[src/rtl/pwm_pkg.sv]
// -----------------------------------------------------------------------------
// pwm_pkg
// Shared constants and helpers for the PWM peripheral: counter/divider widths,
// the counter terminal value, the 2-bit source-select encoding and small
// functions for the channel compare and the per-output select field.
// -----------------------------------------------------------------------------
package pwm_pkg;

   localparam int DIV_W   = 4;   // prescaler / divider width
   localparam int CNT_W   = 8;   // period counter / duty width
   localparam int NUM_OUT = 8;   // number of output pins
   localparam int NUM_GEN = 2;   // number of generators

   localparam logic [CNT_W-1:0] CNT_MAX = 8'd255;

   typedef logic [1:0] src_sel_t;

   // Source-select encoding shared by every output.
   localparam src_sel_t SRC_G0_CH0 = 2'd0;
   localparam src_sel_t SRC_G0_CH1 = 2'd1;
   localparam src_sel_t SRC_G1_CH0 = 2'd2;
   localparam src_sel_t SRC_G1_CH1 = 2'd3;

   // Duty CNT_MAX is a true 100 % level, not 255/256.
   function automatic logic ch_level(input logic [CNT_W-1:0] cnt,
                                     input logic [CNT_W-1:0] duty);
      return (duty == CNT_MAX) || (cnt < duty);
   endfunction

   // Outputs 0..3 take their select from s30, outputs 4..7 from s74.
   function automatic src_sel_t out_sel(input int idx,
                                        input logic [7:0] s30,
                                        input logic [7:0] s74);
      if (idx < 4) return s30[2*idx +: 2];
      else         return s74[2*(idx-4) +: 2];
   endfunction

endpackage

[src/rtl/pwm_if.sv]
// -----------------------------------------------------------------------------
// pwm_if
// Register-side bundle of the PWM peripheral.
//   en_out       : per-output enable
//   en_pwm_out   : per-output mode (1 = PWM, 0 = static high)
//   out_3_0_sel  : 2-bit source selects for outputs 0..3
//   out_7_4_sel  : 2-bit source selects for outputs 4..7
//   genX_chY_duty: channel duties
//   freq_div     : [3:0] generator 0 divider, [7:4] generator 1 divider
//   out          : registered output pins
//   gen_wrap     : per-generator period-wrap status pulse
// master drives the configuration, slave is the peripheral.
// -----------------------------------------------------------------------------
interface pwm_if;
   import pwm_pkg::*;

   logic [NUM_OUT-1:0] en_out;
   logic [NUM_OUT-1:0] en_pwm_out;
   logic [7:0]         out_3_0_sel;
   logic [7:0]         out_7_4_sel;
   logic [CNT_W-1:0]   gen0_ch0_duty;
   logic [CNT_W-1:0]   gen0_ch1_duty;
   logic [CNT_W-1:0]   gen1_ch0_duty;
   logic [CNT_W-1:0]   gen1_ch1_duty;
   logic [7:0]         freq_div;
   logic [NUM_OUT-1:0] out;
   logic [NUM_GEN-1:0] gen_wrap;

   modport master (
      output en_out, en_pwm_out, out_3_0_sel, out_7_4_sel,
             gen0_ch0_duty, gen0_ch1_duty, gen1_ch0_duty, gen1_ch1_duty,
             freq_div,
      input  out, gen_wrap
   );

   modport slave (
      input  en_out, en_pwm_out, out_3_0_sel, out_7_4_sel,
             gen0_ch0_duty, gen0_ch1_duty, gen1_ch0_duty, gen1_ch1_duty,
             freq_div,
      output out, gen_wrap
   );

endinterface

[src/rtl/pwm_gen.sv]
// -----------------------------------------------------------------------------
// pwm_gen
// One PWM generator: 4-bit prescaler, 8-bit period counter, shadowed divider
// and two shadowed duties, two channel compares and a wrap pulse.
//   clk, rst : clock, asynchronous active-high reset
//   i_div    : divider input (loaded into the shadow on wrap)
//   i_duty0/1: channel duties (loaded into the shadows on wrap)
//   o_lvl0/1 : channel levels (combinational from registered state)
//   o_wrap   : high for the one cycle that starts a new period
// -----------------------------------------------------------------------------
module pwm_gen
   import pwm_pkg::*;
(
   input  logic             clk,
   input  logic             rst,
   input  logic [DIV_W-1:0] i_div,
   input  logic [CNT_W-1:0] i_duty0,
   input  logic [CNT_W-1:0] i_duty1,
   output logic             o_lvl0,
   output logic             o_lvl1,
   output logic             o_wrap
);

   logic [DIV_W-1:0] r_pre;
   logic [DIV_W-1:0] r_div_sh;
   logic [CNT_W-1:0] r_cnt;
   logic [CNT_W-1:0] r_duty_sh0;
   logic [CNT_W-1:0] r_duty_sh1;
   logic             r_wrap;

   logic w_tick;
   logic w_last;

   assign w_tick = (r_pre == r_div_sh);
   // Last tick of the period: the counter rolls over and the shadows reload.
   assign w_last = w_tick && (r_cnt == CNT_MAX);

   // NOTE: sequential state uses non-blocking assignments so every register
   // samples the pre-edge values of its neighbours.
   always_ff @(posedge clk or posedge rst) begin
      if (rst) begin
         r_pre      <= '0;
         r_cnt      <= '0;
         r_div_sh   <= '0;
         r_duty_sh0 <= '0;
         r_duty_sh1 <= '0;
         r_wrap     <= 1'b0;
      end else begin
         r_pre <= w_tick ? '0 : r_pre + DIV_W'(1);

         // Natural 8-bit overflow gives the modulo-256 count.
         if (w_tick) r_cnt <= r_cnt + CNT_W'(1);

         // Shadows change only at the period boundary, so a period is never
         // split between old and new settings.
         if (w_last) begin
            r_div_sh   <= i_div;
            r_duty_sh0 <= i_duty0;
            r_duty_sh1 <= i_duty1;
         end

         // Pulse coincides with the first cycle running on the new shadows.
         r_wrap <= w_last;
      end
   end

   assign o_lvl0 = ch_level(r_cnt, r_duty_sh0);
   assign o_lvl1 = ch_level(r_cnt, r_duty_sh1);
   assign o_wrap = r_wrap;

endmodule

[src/rtl/pwm_peripheral.sv]
// -----------------------------------------------------------------------------
// pwm_peripheral
// Two PWM generators routed to eight registered output pins. Each pin is
// either off, static high, or follows one of the four generator channels.
//   clk : system clock
//   rst : asynchronous active-high reset
//   bus : pwm_if.slave configuration inputs and out/gen_wrap outputs
// Generators run regardless of the pin enables.
// -----------------------------------------------------------------------------
module pwm_peripheral
   import pwm_pkg::*;
(
   input  logic  clk,
   input  logic  rst,
   pwm_if.slave  bus
);

   logic [3:0]         w_src;       // channel levels, indexed by source code
   logic [NUM_GEN-1:0] w_wrap;
   logic [NUM_OUT-1:0] w_out_nxt;
   logic [NUM_OUT-1:0] r_out;

   pwm_gen u_gen0 (
      .clk     (clk),
      .rst     (rst),
      .i_div   (bus.freq_div[3:0]),
      .i_duty0 (bus.gen0_ch0_duty),
      .i_duty1 (bus.gen0_ch1_duty),
      .o_lvl0  (w_src[SRC_G0_CH0]),
      .o_lvl1  (w_src[SRC_G0_CH1]),
      .o_wrap  (w_wrap[0])
   );

   pwm_gen u_gen1 (
      .clk     (clk),
      .rst     (rst),
      .i_div   (bus.freq_div[7:4]),
      .i_duty0 (bus.gen1_ch0_duty),
      .i_duty1 (bus.gen1_ch1_duty),
      .o_lvl0  (w_src[SRC_G1_CH0]),
      .o_lvl1  (w_src[SRC_G1_CH1]),
      .o_wrap  (w_wrap[1])
   );

   always_comb begin
      // NOTE: default assignment first so no path leaves the signal unassigned
      // and no latch is inferred.
      w_out_nxt = '0;
      for (int i = 0; i < NUM_OUT; i++) begin
         if (!bus.en_out[i])
            w_out_nxt[i] = 1'b0;
         else if (!bus.en_pwm_out[i])
            w_out_nxt[i] = 1'b1;
         else
            w_out_nxt[i] = w_src[out_sel(i, bus.out_3_0_sel, bus.out_7_4_sel)];
      end
   end

   always_ff @(posedge clk or posedge rst) begin
      if (rst) r_out <= '0;
      else     r_out <= w_out_nxt;
   end

   assign bus.out      = r_out;
   assign bus.gen_wrap = w_wrap;

endmodule

[src/flat_wrapper.sv]
// flat-port wrapper written by rule: the top's interface ports become plain ports
module pwm_peripheral_flat import pwm_pkg::*;
  (clk, rst, bus_en_out, bus_en_pwm_out, bus_out_3_0_sel, bus_out_7_4_sel, bus_gen0_ch0_duty, bus_gen0_ch1_duty, bus_gen1_ch0_duty, bus_gen1_ch1_duty, bus_freq_div, bus_out, bus_gen_wrap);
  pwm_if bus_i ();
  input  logic clk;
  input  logic rst;
  input wire logic [$bits(bus_i.en_out)-1:0] bus_en_out;
  input wire logic [$bits(bus_i.en_pwm_out)-1:0] bus_en_pwm_out;
  input wire logic [$bits(bus_i.out_3_0_sel)-1:0] bus_out_3_0_sel;
  input wire logic [$bits(bus_i.out_7_4_sel)-1:0] bus_out_7_4_sel;
  input wire logic [$bits(bus_i.gen0_ch0_duty)-1:0] bus_gen0_ch0_duty;
  input wire logic [$bits(bus_i.gen0_ch1_duty)-1:0] bus_gen0_ch1_duty;
  input wire logic [$bits(bus_i.gen1_ch0_duty)-1:0] bus_gen1_ch0_duty;
  input wire logic [$bits(bus_i.gen1_ch1_duty)-1:0] bus_gen1_ch1_duty;
  input wire logic [$bits(bus_i.freq_div)-1:0] bus_freq_div;
  output wire logic [$bits(bus_i.out)-1:0] bus_out;
  output wire logic [$bits(bus_i.gen_wrap)-1:0] bus_gen_wrap;
  assign bus_i.en_out = bus_en_out;
  assign bus_i.en_pwm_out = bus_en_pwm_out;
  assign bus_i.out_3_0_sel = bus_out_3_0_sel;
  assign bus_i.out_7_4_sel = bus_out_7_4_sel;
  assign bus_i.gen0_ch0_duty = bus_gen0_ch0_duty;
  assign bus_i.gen0_ch1_duty = bus_gen0_ch1_duty;
  assign bus_i.gen1_ch0_duty = bus_gen1_ch0_duty;
  assign bus_i.gen1_ch1_duty = bus_gen1_ch1_duty;
  assign bus_i.freq_div = bus_freq_div;
  assign bus_out = bus_i.out;
  assign bus_gen_wrap = bus_i.gen_wrap;
  pwm_peripheral u_core (.clk(clk), .rst(rst), .bus(bus_i));
endmodule
[config.mk]
export PLATFORM = asap7
export DESIGN_NAME = pwm_peripheral_flat
export DESIGN_NICKNAME = d
export VERILOG_FILES = /design/src/rtl/pwm_pkg.sv /design/src/rtl/pwm_if.sv /design/src/rtl/pwm_gen.sv /design/src/rtl/pwm_peripheral.sv /design/src/flat_wrapper.sv
export SDC_FILE = /design/constraint.sdc
export NUM_CORES = 1
export LEC_CHECK = 0
export BUFFER_PORTS_ARGS = -buffer_cell BUFx2_ASAP7_75t_R
export CAP_MARGIN = 20
export CORE_AREA = 0.8 0.8 9.6 18.5
export CORNER = TC
export DETAILED_ROUTE_END_ITERATION = 16
export DIE_AREA = 0 0 10.4 19.3
export GPL_TIMING_DRIVEN = 0
export PLACE_DENSITY_LB_ADDON = 0.2
export SLEW_MARGIN = 5
export SYNTH_ARGS = -nofsm -noshare
export SYNTH_HDL_FRONTEND = slang
export SYNTH_SLANG_ARGS = --single-unit
[constraint.sdc]
# times in ps, capacitances in fF
create_clock -name clk -period 420 [get_ports clk]
set_clock_uncertainty 5 [all_clocks]
set_input_delay 42 -clock clk [delete_from_list [all_inputs] [get_ports clk]]
set_output_delay 42 -clock clk [all_outputs]
set_load 2 [all_outputs]
=== Word-level counts from Yosys, hierarchy flattened ===
Cells that the tools add are included.

* Register bits after elaboration: 74
* Output and inout bits: 10
* Word-level logic and storage cells: 77

* Add/subtract/negate cells: 4
* Magnitude comparators: 12
* Equality and inequality tests: 8
* Muxes and demuxes: 34
* Reductions and logical operators: 6

{| class="wikitable"
|+ Operator list
! operator !! number
|-
| == test 8 bit, second input constant || 6
|-
| < comparator 8 bit || 4
|-
| < comparator 2 x 3 -> 1 bit, second input constant || 8
|-
| two-way mux 1 bit || 24
|-
| adder 8 x 1 -> 8 bit, second input constant || 2
|-
| binary-select mux 1 bit (select 2 bit) || 8
|-
| adder 4 x 1 -> 4 bit, second input constant || 2
|-
| == test 4 bit || 2
|-
| two-way mux 4 bit || 2
|-
| logical OR 1 bit || 4
|-
| logical AND 1 bit || 2
|}

=== Depth between registers and ports, before layout ===
Gate-level depths: netlist of the first run.

* Depth in word-level cells: 6
* Mapped depth: 8
* Depth with buffers taken out: 6

=== Modules after synthesis ===
From an unflattened synthesis of the first run, not the netlist that was laid out.

* Cell total of the unflattened synthesis: 396
* Area total of the unflattened synthesis: 60.420 um^2

{| class="wikitable"
|+ Modules (own cells, without submodules)
! module !! times used !! cells an instance !! area an instance (um^2) !! seq. area each (um^2)
|-
| pwm_gen || 2 || 153 || 25.092 || 12.510
|-
| pwm_peripheral || 1 || 90 || 10.235 || 3.033
|}

=== Worst setup path after synthesis of the first run ===
OpenSTA, ideal clock, no wires.

* Path kind: register -> register
* Start point: register u_core.u_gen1.r_pre[0]
* End point: register u_core.u_gen1.r_duty_sh1[5]
* Arrival time: 330.6 ps
* Data required time: 396.2 ps
* Setup slack: 65.6 ps
* Stages on the path, launching flop included: 9
* Path buffers: 2
* Period minus slack after synthesis: 354.4 ps
* Cells stage by stage: DFFASRHQNx1 > XOR2x2 > OR4x1 > BUFx3 > OR3x1 > OR4x1 > BUFx4f > NAND2x1 > OA21x2

* Word-level cells in the longest chain between the ends: 2

{| class="wikitable"
|+ RTL lines
! what !! line !! RTL
|-
| start: declaration || pwm_gen.sv:24 || <nowiki>logic [DIV_W-1:0] r_pre;</nowiki>
|-
| start signal: assignment || pwm_gen.sv:49 || <nowiki>r_pre <= w_tick ? '0 : r_pre + DIV_W'(1);</nowiki>
|-
| == test 4 bit || pwm_gen.sv:34 || <nowiki>assign w_tick = (r_pre == r_div_sh);</nowiki>
|-
| logical AND 1 bit || pwm_gen.sv:36 || <nowiki>assign w_last = w_tick && (r_cnt == CNT_MAX);</nowiki>
|-
| end signal: assignment || pwm_gen.sv:59 || <nowiki>r_duty_sh1 <= i_duty1;</nowiki>
|-
| end: declaration || pwm_gen.sv:28 || <nowiki>logic [CNT_W-1:0] r_duty_sh1;</nowiki>
|}

Every way passes these cells.
A chain may end at the register's enable or synchronous reset.

=== Worst setup path after layout of the first run ===
* Start point: register u_core.u_gen1.r_pre[0]
* End point: register u_core.u_gen1.r_duty_sh1[2]

The elaborated chain is that of the path after synthesis.

==> flow_summary_export.csv, run 1 <==
group,metric,value,unit
status,status,"finished clean",
synth,ys_ff_latch,74,
pwr,power_density,3870,mW/mm^2
detailed_routing,wl_per_cell,1.57,um
die,initial_core_util,39.4,%
timing,drv_slew,0,
detailed_routing,drt_wl_total,1.18,mm
placed_design,place_ws,46.5,ps
worst_setup_path,worstPathRequired,462,ps
pwr,peakVddDrop,0.00127,V
clocking,tritoncts,"done",
die,die_y,19.3,um
worst_setup_path,cpLargestDelayFamily,"simple AND/OR/NAND/NOR gates",
clocking,worstSkewPairLatency,64,ps
placed_design,dp.cells,680,
synth,ys_seq_area_share,46.4,%
global_routing,grt_pass1_wl,1.95,mm
synth,yosysMostFrequentCell,"DFFASRHQNx1",
die,dieWidth,10.4,um
clocking,path_clk_slew,23,ps
worst_setup_path,path_cells,"XOR2x2 -> OR4x1 -> BUFx3 -> OR3x1 -> OR4x1 -> BUFx4f -> NAND2x1 -> OA21x2",
placed_design,routabilityCongestion,0.539,
worst_setup_path,rrSetupSlack,42,ps
synth,synth_area_leaders,"DFFASRHQNx1 (46%), OA21x2 (6.9%), NAND2x1 (5.6%)",
pwr,power.share.clock,45.8,%
timing,fin_ws,42.5,ps
timing,finalCritPeriodShare,89.9,%
worst_setup_path,r2r_end,"u_core.u_gen1.r_duty_sh1[2]",
worst_setup_path,crit_top_cell,"OR4x1",
global_routing,grt_overflow,0,
timing,slew_headroom,64.6,%
clocking,clk_path_buf_depth,2,
detailed_routing,dr_total_vias,4435,
synth,synthDistinctLibCells,34,
clocking,cts_resized,0,
clocking,cts_htree_levels,3,
worst_setup_path,critical_path_buf_inv_count,2,
pwr,switching_power,91.6,uW
placed_design,hpwl,863,um
synth,ys_dominant_reg_cell,"DFFASRHQNx1",
final_layout,fin_util,52.2,%
min_path,hold_path_end,"u_core.bus.out[4]",
die,pin_count,84,
die,coreArea,154,um^2
pwr,power_frac_comb,14.4,%
min_path,min_path_cells,4,
clocking,postCtsSetupBuffers,0,
timing,period_needed,378,ps
global_routing,grt_max_degree,27,
synth,async_flop_share,100,%
timing,fin_setup_tns,0,ps
placed_design,io_buffers,83,
die,die_area,201,um^2
pwr,swShare,29.5,%
detailed_routing,ant_nets,0,
timing,rsz0062_at_grt,"no",
clocking,cts_hold_buf,58,
timing,worst_slew_pin_slew,113,ps
detailed_routing,viasPerCell,5.89,
synth,synth_largest_area_cell,"DFFASRHQNx1",
worst_setup_path,r2r_cells,8,
worst_setup_path,r2r-start,"u_core.u_gen1.r_pre[0]",
final_layout,fillers,859,
synth,syn-cell-area,60.5,um^2
pwr,p_int,219,uW
timing,setup_viol,0,
timing,clock.fmax,2.65,GHz
die,rows,65,
worst_setup_path,criticalPathCategory,"flop to flop",
worst_setup_path,arrival,419,ps
clocking,root_buffer,"BUFx4",
final_layout,drive_gt1_share,48.0,%
pwr,cellLeakagePower,0.0631,uW
worst_setup_path,path_max_fanout,10,
final_layout,fin_nets,693,
final_layout,layoutNonFillerInstCount,753,
min_path,min-delay-start,"bus_en_out[4]",
worst_setup_path,end_kind,"flop",
min_path,hp-class,"primary input to flop",
final_layout,insertedDiodeCount,0,
worst_setup_path,cp_slowest_cell,"DFFASRHQNx1",
synth,synth_warnings,1,
clocking,cts_buffers,9,
detailed_routing,drc,0,
placed_design,placed_cell_area,74.2,um^2
detailed_routing,drtIter0Drc,69,
synth,syn_inst,392,
global_routing,grt_pass1_vias,4164,
synth,synth.avg_cell_area,0.154,um^2
run,cap_violations,0,
global_routing,grt_usage,7.57,%
worst_setup_path,critPathLaunchType,"flop",
detailed_routing,dr.pass1.iters,3,
worst_setup_path,critPathMaxStageDelay,80,ps
final_layout,synthToLayoutAreaGrowth,32.5,%
clocking,cts.sinks,74,
final_layout,final_area,80.1,um^2
synth,yosysTopAreaCellShare,46.4,%
pwr,seqPwrFrac,39.9,%
synth,yosys-top-cells-count,"DFFASRHQNx1 (74), INVx1 (53), OA21x2 (41), NAND2x1 (39), XNOR2x2 (21)",
timing,hold_viol,0,
layer usage:
metal  routed length (um)  vias to the layer above  track usage [%]
M6                      0                        0                0
M7                      0                        -                0
M1                      -                     1756                -
M3                    556                      209             14.2
M5                     33                        0             2.96
M2                    504                     2437             18.3
M4                     88                       33             1.82
cell type report:
type | instances | area (um^2) | area share, %
tie cells | 74 | 3.24 | 4.04
clock inverters | 1 | 0.0729 | 0.0910
plain buffers | 13 | 1.14 | 1.42
well taps | 130 | 3.79 | 4.73
multi-input cells | 249 | 28.8 | 35.9
flip-flops and latches | 74 | 28.1 | 35.0
clock buffers | 14 | 1.65 | 2.06
repair buffers | 143 | 10.9 | 13.6
inverters | 55 | 2.46 | 3.08
kinds of logic (layout without fill, tap and decap cells):
group,count (synthesis),after routing,share of synthesized area [%]
XOR/XNOR,34,34,9.02
buffers and inverters,68,226,5.93
adder cells (fa/ha/maj),1,1,0.217
other,1,74,0.0723
flip-flops,74,74,46.4
AO/OA/AOI/OAI,108,108,22.3
AND/OR/NAND/NOR,106,106,16.1
worst min-delay path: cells and delay by family:
family	cells	cell delay [ps]
AO/OA/AOI/OAI	1	10
buffers and inverters	3	40
through the flow:
step           hold WS, ps  total power, uW
6_report              7.22              310
5_1_grt               3.70              322
4_1_cts               4.36              313
3_5_place_dp          56.2              163
3_3_place_gp          55.3              161
2_1_floorplan         38.2              144
power by group through the flow:
stage,logic [uW],registers [uW],clock network [uW]
floorplan,16.5,128,0
global placement,32.8,128,0
detailed placement,35.0,128,0
CTS,44.5,124,145
global route,47.4,124,151
finish,44.5,124,142
layout by cell type (no fill, tap or decap), types with 4 or more instances in the layout:
master / instances
BUFx3: 5
AOI221x1: 9
BUFx4: 9
NAND2x1: 39
OA21x2: 41
OR4x1: 11
AO21x1: 4
AO22x1: 8
OR3x1: 19
OA211x2: 19
DFFASRHQNx1: 74
AO32x1: 8
INVx1: 52
XOR2x2: 13
BUFx2: 149
OR2x2: 7
OAI21x1: 7
XNOR2x2: 21
TIEHIx1: 74
AND2x2: 14
AND4x1: 9
how the worst max path moves through the flow:
stage	from	end	slack, ps	cells after the start
global placement	u_core.u_gen1.r_pre[0]	u_core.u_gen1.r_duty_sh1[4]	48	8
floorplan	u_core.u_gen1.r_pre[0]	u_core.u_gen1.r_duty_sh1[5]	66	8
CTS	u_core.u_gen1.r_pre[0]	u_core.u_gen1.r_duty_sh1[4]	42	8
global route	u_core.u_gen1.r_pre[0]	u_core.u_gen1.r_duty_sh1[2]	33	8
detailed placement	u_core.u_gen1.r_pre[0]	u_core.u_gen1.r_duty_sh1[4]	47	8
finish	u_core.u_gen1.r_pre[0]	u_core.u_gen1.r_duty_sh1[2]	42	8
sequential cells by signal (all words and copies together) (netlist names), 8 cells and up:
name                      cells
u_core.u_gen1.r_cnt           8
u_core.u_gen1.r_duty_sh1      8
u_core.u_gen1.r_duty_sh0      8
u_core.u_gen0.r_cnt           8
u_core.bus.out                8
u_core.u_gen0.r_duty_sh1      8
u_core.u_gen0.r_duty_sh0      8
Power figures use the tool's default switching activity.
==> inputs of run 2 (changes only) <==
Clock period 420 ps to 466 ps, I/O delays scaled along.
==> run 2 against run 1 <==
Cell count down 0.40%. Clock power down 9.9%. Clock-buffer cell count unchanged. Routed wire length down 0.68%. Register-to-register slack better by 45 ps. Power down 10%. Via count down 0.61%. Global-route usage about the same. Sequential cell count unchanged. Largest cell class unchanged. Core utilization down 0.14 points. Critical path type unchanged. Sequential power down 9.7%.
==> flow_summary_export.csv, run 2 (synthesized netlist as in run 1, its figures left out) <==
group,metric,value,unit
worst_setup_path,end_kind,"flop",
placed_design,dp.cells,680,
die,rows,65,
timing,hold_viol,0,
timing,rsz0062_at_grt,"no",
final_layout,seq_area,28.1,um^2
global_routing,grt_overflow,0,
pwr,cellLeakagePower,0.0629,uW
final_layout,final_common_cell,"BUFx2",
pwr,seqPwrFrac,40.0,%
worst_setup_path,cpLargestDelayFamily,"simple AND/OR/NAND/NOR gates",
timing,clock.fmax,2.64,GHz
detailed_routing,viasPerCell,5.88,
clocking,cts_buffers,9,
placed_design,place_ws,92.5,ps
timing,finalCritPeriodShare,81.2,%
worst_setup_path,criticalPathCategory,"flop to flop",
final_layout,synthToLayoutAreaGrowth,32.1,%
final_layout,drive_gt1_share,47.7,%
status,status,"finished clean",
final_layout,final_cell_mix,"BUFx2 (146), DFFASRHQNx1 (74), TIEHIx1 (74)",
min_path,hp-class,"primary input to flop",
pwr,p_int,197,uW
worst_setup_path,critical_path_buf_inv_count,2,
final_layout,layoutNonFillerInstCount,750,
detailed_routing,drtIter0Drc,81,
global_routing,grt_pass1_wl,1.95,mm
final_layout,fin_nets,690,
worst_setup_path,cp_slowest_cell,"DFFASRHQNx1",
placed_design,io_buffers,83,
worst_setup_path,path_max_fanout,10,
clocking,cts_htree_levels,3,
timing,setup_viol,0,
worst_setup_path,critPathLaunchType,"flop",
pwr,swShare,29.4,%
pwr,peakVddDrop,0.00114,V
timing,drv_slew,0,
placed_design,hpwl,863,um
detailed_routing,ant_nets,0,
final_layout,insertedDiodeCount,0,
timing,period_needed,378,ps
clocking,postCtsSetupBuffers,0,
timing,worst_slew_pin_slew,115,ps
clocking,cts.sinks,74,
clocking,tritoncts,"done",
timing,slew_headroom,64.1,%
global_routing,grt_pass1_vias,4151,
worst_setup_path,arrival,420,ps
timing,fin_setup_tns,0,ps
die,die_area,201,um^2
worst_setup_path,worstPathRequired,508,ps
run,cap_violations,0,
detailed_routing,drc,0,
worst_setup_path,path_cells,"XOR2x2 -> OR4x1 -> BUFx3 -> OR3x1 -> OR4x1 -> BUFx4f -> NAND2x1 -> OA21x2",
die,dieWidth,10.4,um
pwr,switching_power,82.1,uW
worst_setup_path,crit_top_cell,"OR4x1",
clocking,clk_path_buf_depth,2,
timing,fin_ws,87.6,ps
detailed_routing,dr.pass1.iters,3,
detailed_routing,drt_wl_total,1.18,mm
global_routing,grt_max_degree,27,
final_layout,fillers,858,
worst_setup_path,critPathMaxStageDelay,80,ps
placed_design,routabilityCongestion,0.539,
clocking,path_clk_slew,23,ps
die,initial_core_util,39.4,%
die,coreArea,154,um^2
global_routing,grt_usage,7.54,%
final_layout,multi_input_area,28.8,um^2
pwr,power.share.clock,45.8,%
detailed_routing,wl_per_cell,1.57,um
pwr,power_density,3490,mW/mm^2
die,die_y,19.3,um
detailed_routing,dr_total_vias,4408,
die,pin_count,84,
clocking,root_buffer,"BUFx4",
pwr,power_frac_comb,14.2,%
clocking,worstSkewPairLatency,63,ps
==> run 2: changes by cell type in the layout (fill, tap and decap cells not counted) <==
cell   change
BUFx2      -3
==> run 2: power groups by stage <==
stage	sequential [uW]	combinational, uW	clock, uW
4_1_cts	111	39.7	131
5_1_grt	111	42.3	136
6_report	112	39.7	128
3_5_place_dp	115	31.5	0
2_1_floorplan	115	14.9	0
3_3_place_gp	115	29.6	0
==> run 2: through the flow <==
| step | util [%] | total power (uW) | instance area [um^2] | hold slack [ps] |
|---|---|---|---|---|
| floorplan | - | 130 | 63.7 | 42.8 |
| global placement | 47.9 | 145 | 73.5 | 59.9 |
| detailed placement | 48.3 | 147 | 74.2 | 60.8 |
| CTS | 52.0 | 282 | 79.9 | 8.96 |
| global route | 52.0 | 290 | 79.9 | 8.30 |
| finish | 52.0 | 279 | 79.9 | 11.7 |
==> run 2: cell type report <==
cell class | count | area share (%)
buffer | 13 | 1.42
multi-input combinational | 249 | 36.0
tie | 74 | 4.05
clock inverter | 1 | 0.0913
tap | 130 | 4.75
sequential | 74 | 35.1
timing repair buffer | 140 | 13.4
inverter | 55 | 3.08
clock buffer | 14 | 2.06
==> run 2: final timing paths <==
kind	endpoint	depth (start not counted)	from	slack, ps
max	u_core.u_gen1.r_duty_sh1[5]	8	u_core.u_gen1.r_pre[0]	88
min	u_core.bus.out[4]	4	bus_en_out[4]	12
max reg2reg	u_core.u_gen1.r_duty_sh1[5]	8	u_core.u_gen1.r_pre[0]	88
min reg2reg	u_core.u_gen0.r_div_sh[1]	2	u_core.u_gen0.r_div_sh[1]	67
max in group asynchronous	u_core.u_gen1.r_cnt[0]	5	rst	331
min in group asynchronous	u_core.u_gen0.r_duty_sh1[0]	3	rst	16
==> run 2: metal layers <==
metal / routed length, um / vias to the layer above / GRT usage (%)
M1: - / 1750 / -
M2: 501 / 2436 / 18.2
M3: 553 / 188 / 14.2
M4: 85 / 34 / 1.82
M5: 34 / 0 / 2.96
M6: 0 / 0 / 0
M7: 0 / - / 0
==> run 2: worst reg2reg max path: stages (launching register included) <==
cell,delay [ps]
DFFASRHQNx1,80
XOR2x2,36
OR4x1,35
BUFx3,27
OR3x1,46
OR4x1,57
BUFx4f,36
NAND2x1,17
OA21x2,24
==> run 2: what timing repair did <==
item                      in CTS  in global routing
hold endpoints to repair      54                  0
hold buffers                  55                  0
gates resized for setup        0                  0
